==> config.mk <==
export PLATFORM = ihp-sg13g2
export DESIGN_NAME = imem_loader_flat
export DESIGN_NICKNAME = d
export VERILOG_FILES = /design/src/rtl/imem_loader_pkg.sv /design/src/rtl/imem_loader_if.sv /design/src/rtl/imem_loader_array.sv /design/src/rtl/imem_loader.sv /design/src/flat_wrapper.sv
export SDC_FILE = /design/constraint.sdc
export NUM_CORES = 2
export LEC_CHECK = 0
export BUFFER_PORTS_ARGS = -buffer_cell sg13g2_buf_2
export CAP_MARGIN = 20
export CORE_ASPECT_RATIO = 1.5
export CORE_UTILIZATION = 44
export CTS_CLUSTER_SIZE = 4
export DETAILED_ROUTE_END_ITERATION = 10
export GPL_ROUTABILITY_DRIVEN = 0
export SETUP_SLACK_MARGIN = 0.2
export SLEW_MARGIN = 10
export SYNTH_ARGS = -nofsm -noshare
export SYNTH_HDL_FRONTEND = slang
export SYNTH_HIERARCHICAL = 1
export SYNTH_SLANG_ARGS = --single-unit
==> constraint.sdc <==
create_clock -name Clk -period 1.8 [get_ports Clk]
set_input_delay 0 -clock Clk [delete_from_list [all_inputs] [get_ports Clk]]
set_output_delay 0 -clock Clk [all_outputs]
set_load 0.005 [all_outputs]
==> src/rtl/imem_loader_pkg.sv <==
// imem_loader_pkg: shared state encoding and constants for the instruction-memory loader.
package imem_pkg;
  typedef enum logic [1:0] {IDLE, LOAD, RUN, ERROR} state_t;
  localparam logic [31:0] NOP_INSTR = 32'h0000_0013;
  localparam logic [31:0] DEFAULT_BASE_ADDR = 32'h0040_0000;
endpackage

==> src/rtl/imem_loader_if.sv <==
// imem_loader_if: valid/ready program-word stream with last flag.
interface imem_loader_if #(parameter int DATA_W = 32);
  logic Load_valid;
  logic Load_ready;
  logic [DATA_W-1:0] Load_data;
  logic Load_last;
  modport master(output Load_valid, Load_data, Load_last, input Load_ready);
  modport slave(input Load_valid, Load_data, Load_last, output Load_ready);
endinterface

==> src/rtl/imem_loader_array.sv <==
// imem_array: DEPTH x DATA_W synchronous RAM, one write port, one registered read port.
module imem_array #(
  parameter int DATA_W = 32,
  parameter int DEPTH = 64,
  localparam int ADDR_W = $clog2(DEPTH)
) (
  input  logic              clk,
  input  logic              we,
  input  logic [ADDR_W-1:0] waddr,
  input  logic [DATA_W-1:0] wdata,
  input  logic [ADDR_W-1:0] raddr,
  output logic [DATA_W-1:0] rdata
);
  logic [DATA_W-1:0] mem [DEPTH];
  always_ff @(posedge clk) begin
    if (we) mem[waddr] <= wdata;
    rdata <= mem[raddr];
  end
endmodule

==> src/rtl/imem_loader.sv <==
// imem_loader: streams a program into instruction memory, then releases the core and serves fetches.
// Define IMEM_LOADER_RELOAD_EN to add Reload_req for reprogramming from RUN without a global reset.
module imem_loader import imem_pkg::*; #(
  parameter int DATA_W = 32,
  parameter int DEPTH = 64,
  parameter logic [31:0] BASE_ADDR = DEFAULT_BASE_ADDR,
  localparam int ADDR_W = $clog2(DEPTH)
) (
  input  logic              Clk,
  input  logic              Rst,
  imem_loader_if.slave      ld,
  input  logic [31:0]       Address_from_PC,
  output logic [DATA_W-1:0] Instruction,
  output logic              Core_rst,
  output logic              Load_done,
  output logic              Load_err,
  output logic [ADDR_W:0]   Load_count
`ifdef IMEM_LOADER_RELOAD_EN
  ,
  input  logic              Reload_req
`endif
);
  localparam logic [DATA_W-1:0] NOP = DATA_W'(NOP_INSTR);
  state_t state;
  logic reload, beat, hit, hit_q;
  logic [31:0] idx;
  logic [DATA_W-1:0] rdata;
`ifdef IMEM_LOADER_RELOAD_EN
  assign reload = Reload_req;
`else
  assign reload = 1'b0;
`endif
  assign ld.Load_ready = state == LOAD;
  assign Core_rst = state == RUN;
  assign Load_done = state == RUN;
  assign Load_err = state == ERROR;
  assign beat = ld.Load_valid && ld.Load_ready;
  // addresses below BASE_ADDR wrap to a huge index and miss naturally
  assign idx = (Address_from_PC - BASE_ADDR) >> 2;
  assign hit = state == RUN && !reload && idx < 32'(Load_count);
  assign Instruction = hit_q ? rdata : NOP;
  always_ff @(posedge Clk) begin
    if (!Rst) begin
      state <= IDLE;
      Load_count <= '0;
      hit_q <= 1'b0;
    end else begin
      hit_q <= hit;
      case (state)
        IDLE: state <= LOAD;
        LOAD: if (beat) begin
          Load_count <= Load_count + 1'b1;
          state <= ld.Load_last ? RUN :
                   Load_count == (ADDR_W+1)'(DEPTH-1) ? ERROR : LOAD;
        end
        RUN: if (reload) begin
          state <= LOAD;
          Load_count <= '0;
        end
        default: state <= ERROR;
      endcase
    end
  end
  imem_array #(.DATA_W(DATA_W), .DEPTH(DEPTH)) u_array (
    .clk(Clk),
    .we(beat),
    .waddr(Load_count[ADDR_W-1:0]),
    .wdata(ld.Load_data),
    .raddr(idx[ADDR_W-1:0]),
    .rdata(rdata)
  );
endmodule

==> src/flat_wrapper.sv <==
// flat-port wrapper written by rule: the top's interface ports become plain ports
module imem_loader_flat import imem_pkg::*;
#(
  parameter int DATA_W = 32,
  parameter int DEPTH = 64,
  parameter logic [31:0] BASE_ADDR = DEFAULT_BASE_ADDR,
  localparam int ADDR_W = $clog2(DEPTH)
)
  (Clk, Rst, Address_from_PC, Instruction, Core_rst, Load_done, Load_err, Load_count, ld_Load_valid, ld_Load_data, ld_Load_last, ld_Load_ready);
  imem_loader_if #(.DATA_W(DATA_W)) ld_i ();
  input  logic Clk;
  input  logic Rst;
  input  logic [31:0] Address_from_PC;
  output logic [DATA_W-1:0] Instruction;
  output logic Core_rst;
  output logic Load_done;
  output logic Load_err;
  output logic [ADDR_W:0] Load_count;
  input wire logic [$bits(ld_i.Load_valid)-1:0] ld_Load_valid;
  input wire logic [$bits(ld_i.Load_data)-1:0] ld_Load_data;
  input wire logic [$bits(ld_i.Load_last)-1:0] ld_Load_last;
  output wire logic [$bits(ld_i.Load_ready)-1:0] ld_Load_ready;
  assign ld_i.Load_valid = ld_Load_valid;
  assign ld_i.Load_data = ld_Load_data;
  assign ld_i.Load_last = ld_Load_last;
  assign ld_Load_ready = ld_i.Load_ready;
  imem_loader #(.DATA_W(DATA_W), .DEPTH(DEPTH), .BASE_ADDR(BASE_ADDR)) u_core (.Clk(Clk), .Rst(Rst), .ld(ld_i), .Address_from_PC(Address_from_PC), .Instruction(Instruction), .Core_rst(Core_rst), .Load_done(Load_done), .Load_err(Load_err), .Load_count(Load_count));
endmodule
==> metrics.txt <==
Peak VDD IR=approximately 15 mV; Final ANT Viol Nets=0; r2r startpoint=u_core/state[1]$_SDFFE_PN0P_; crit share post-route=between 90% and 100%; drt wl/cell=slightly above 40 microns; Netlist Area Pre-Place=roughly 180000 sq um; Synth top area share=between 50% and 60%; first-pass GRT wire length=~550000 microns; Post-Synthesis Cells=~6000; global route overflow=0; routed wl Metal3=about 160000 microns; worst slew pin tran=between 0.4 and 0.5 ns; Die X=553 microns; post-synth cell types=32; Max Cap Viol=0; Clock Latency Late Sink=roughly 0.48 ns; I/O pin total=between 100 and 150; pins over their fanout limit=9; clock skew=0.0164 ns; ranking of synthesized cells by area=dfrbpq_1 (58%), mux2_1 (21%), mux4_1 (12%); clock sink total=about 2100; area growth from synthesis to layout=33.0%; Post-DP Area=approximately 200000 sq um; GRT Resource Usage Total=between 10% and 20%; Num CTS Buffers=660; Setup Viol. Count Final=0; Tmin final=1.69 ns; initial antenna violation count=6; failing checks=fanout limit; CTS tree=done; leakage power=12700 nW; status=complete, but fails checks; routed vias/inst=just over 6; sequential fraction of the synthesis area=slightly below 60%; Reg clk slew, reported paths=around 0.020 ns; Core Box Area=between 400000 and 500000 sq um; Synth Warn #=5; Max-slew headroom=a little over four fifths; max-slew violations=0; fmax=slightly below 0.6 GHz; Reg2Reg Depth=11; number of I/O port buffers=108; Worst Hold Depth=6; tap cells=0; drc violations=0; Hold WC Path Type=in2reg; H-tree levels=7; iteration count of the initial detailed-routing pass=5; hold endpoint=u_core/hit_q$_SDFF_PN0_; Die Span Y=between 800 and 900 microns; area of the die=449000 sq um; initial core utilization=about 44%; fraction of layout cells with a size suffix above 1=between 15 and 20%; CTS Buffer Depth=4; Via Count=a little under 60000; vias in the first global route=roughly 63000; Finished Cell Area=236000 sq um; Hold Startpoint=Address_from_PC[28]; final hold slack=about 0.16 ns; Hold Violations, Final=0; critical path required time=approximately 2.2 ns; synthesis-stage register bit count=between 2000 and 2500; CP arrival=2.05 ns; largest net degree at the start of global routing=17; RSZ-0062 raised after global routing=true; area leader, netlist=dfrbpq_1; Critical Path Start Type=input pin; number of core rows=approximately 200; RR Endpoint=u_core/u_array/mem[58][12]$_DFFE_PP_; WS Path Type=in2reg; Worst Setup End Kind=flip-flop; Final Core Density=about three fifths; routed length on Metal4=between 8000 and 9000 microns; 1st-iter DRT viols=just under 3000; FF-to-FF setup slack=between 0.2 and 0.25 ns; Avg Cell Area, Syn=roughly 29 sq um; clock root buffer=buf_16; WL Metal2=approximately 220000 microns; hpwl dp=~290000 microns; critical path fanouts, max=8; final WL=between 300000 and 400000 microns; Cell Pwr Density=approximately 650 nW/um^2; Final #Nets=9517
## timing repair
action                                  4_1_cts  5_1_grt
pin swaps                                     6        9
hold buffers                                 55        8
cloned                                        0        0
endpoints found under the hold margin       985        9
gates resized for setup                      70      104
endpoints found under the setup margin     1974     1528
setup buffers                                20       42
## power by group
| group | internal, W | switching, W | total, W |
|---|---|---|---|
| Combinational | 0.00231 | 0.00229 | 0.00460 |
| Sequential | 0.0639 | 0.000255 | 0.0642 |
| Clock | 0.0623 | 0.0212 | 0.0835 |
| Total | 0.129 | 0.0238 | 0.152 |
## how the worst max path moves through the flow
stage,from,end,slack [ns],cells after the start
floorplan,u_core/state[0]$_SDFFE_PN0P_,u_core/u_array/mem[62][10]$_DFFE_PP_,0.36,12
global placement,u_core/state[0]$_SDFFE_PN0P_,u_core/u_array/mem[30][3]$_DFFE_PP_,-0.19,9
detailed placement,u_core/state[0]$_SDFFE_PN0P_,u_core/u_array/mem[30][25]$_DFFE_PP_,-0.19,9
CTS,u_core/hit_q$_SDFF_PN0_,Instruction[8],0.16,5
global route,u_core/state[1]$_SDFFE_PN0P_,u_core/u_array/mem[58][31]$_DFFE_PP_,0.16,11
finish,Address_from_PC[3],u_core/u_array/rdata[11]$_DFF_P_,0.11,11
## kinds of logic (layout without fill, tap and decap cells)
group	count (synthesis)	count (layout)	share of synthesized area [%]
multiplexers	2665	2665	33.7
flip-flops	2090	2090	57.8
buffers and inverters	745	2204	5.76
AND/OR/NAND/NOR	303	303	1.47
AO/OA/AOI/OAI	206	206	1.22
XOR/XNOR	7	7	0.0573
other	2	2097	0.00819
## layout by cell type (no fill, tap or decap), types with 2 or more instances in the layout
master	n
a21o_1	4
a21oi_1	47
a221oi_1	28
a22oi_1	65
and2_1	37
antennanp	7
buf_1	582
buf_16	811
buf_2	333
buf_4	127
buf_8	269
dfrbpq_1	2087
dfrbpq_2	3
dlygate4sd3_1	63
inv_1	15
inv_2	3
mux2_1	2093
mux4_1	572
nand2_1	36
nand2_2	5
nand2b_1	54
nand2b_2	3
nand3_1	25
nand3b_1	2
nand4_1	6
nor2_1	43
nor2_2	40
nor2b_1	28
nor2b_2	5
nor3_1	4
nor4_1	3
nor4_2	2
o21ai_1	61
or2_1	7
or4_1	2
tiehi	2090
xnor2_1	7
## synthesized netlist by cell type
library cell / count
or4_1: 2
a221oi_1: 28
nor2b_1: 29
mux4_1: 572
nand2b_1: 57
a21oi_2: 1
buf_2: 79
inv_1: 16
tiehi: 2
a21o_1: 4
nor3_1: 5
dfrbpq_1: 2090
mux2_1: 2093
a22oi_1: 65
nand3b_1: 2
buf_1: 268
buf_8: 205
buf_4: 173
buf_16: 2
o21ai_1: 61
and2_1: 37
nand2_1: 41
xnor2_1: 7
nor2b_2: 4
inv_2: 2
nand4_1: 6
a21oi_1: 47
nor2_1: 83
or2_1: 7
nand3_1: 25
nor4_1: 3
nor4_2: 2
## through the flow
stage | total power, W | std cells | worst slack [ns] | TNS (ns)
2_1_floorplan | 0.0678 | 8106 | 0.356 | 0
3_3_place_gp | 0.0689 | 8662 | -0.195 | -80.98
3_5_place_dp | 0.0690 | 8662 | -0.192 | -59.89
4_1_cts | 0.152 | 9515 | 0.163 | 0
5_1_grt | 0.155 | 9565 | 0.157 | 0
6_report | 0.152 | 9572 | 0.106 | 0
## worst max-delay path, cell delays in order
cell and delay (ns):
dlygate4sd3_1 0.35, buf_2 0.19, buf_8 0.15, buf_8 0.11, buf_4 0.16, buf_1 0.13
buf_1 0.14, mux4_1 0.26, a22oi_1 0.10, nand2_1 0.07, dlygate4sd3_1 0.38
## per-layer routing
layer / track usage, % / vias up / part of all wire (%)
Metal2: 28.0 / 27766 / 57
Metal3: 16.1 / 779 / 40
Metal1: - / 29657 / -
Metal4: 0.310 / 8 / 2.3
Metal5: 0 / - / 0.020
## area by class of cell
type / count / area [sq um]
fillers: 18287 / 166000
multi-input cells: 3181 / 64800
clock buffers: 777 / 35200
inverters: 18 / 114
flip-flops and latches: 2090 / 102000
tie cells: 2090 / 15200
repair buffers: 1408 / 18000
diodes: 7 / 38.1
clock inverters: 1 / 7.26
## sequential cells by signal, summed over array words and instances, names as in the netlist
signal                count
u_core/Load_count         7
u_core/u_array/rdata     32
u_core/hit_q              1
u_core/u_array/mem     2048
u_core/state              2
No activity file was read; power rests on OpenSTA's default activity.
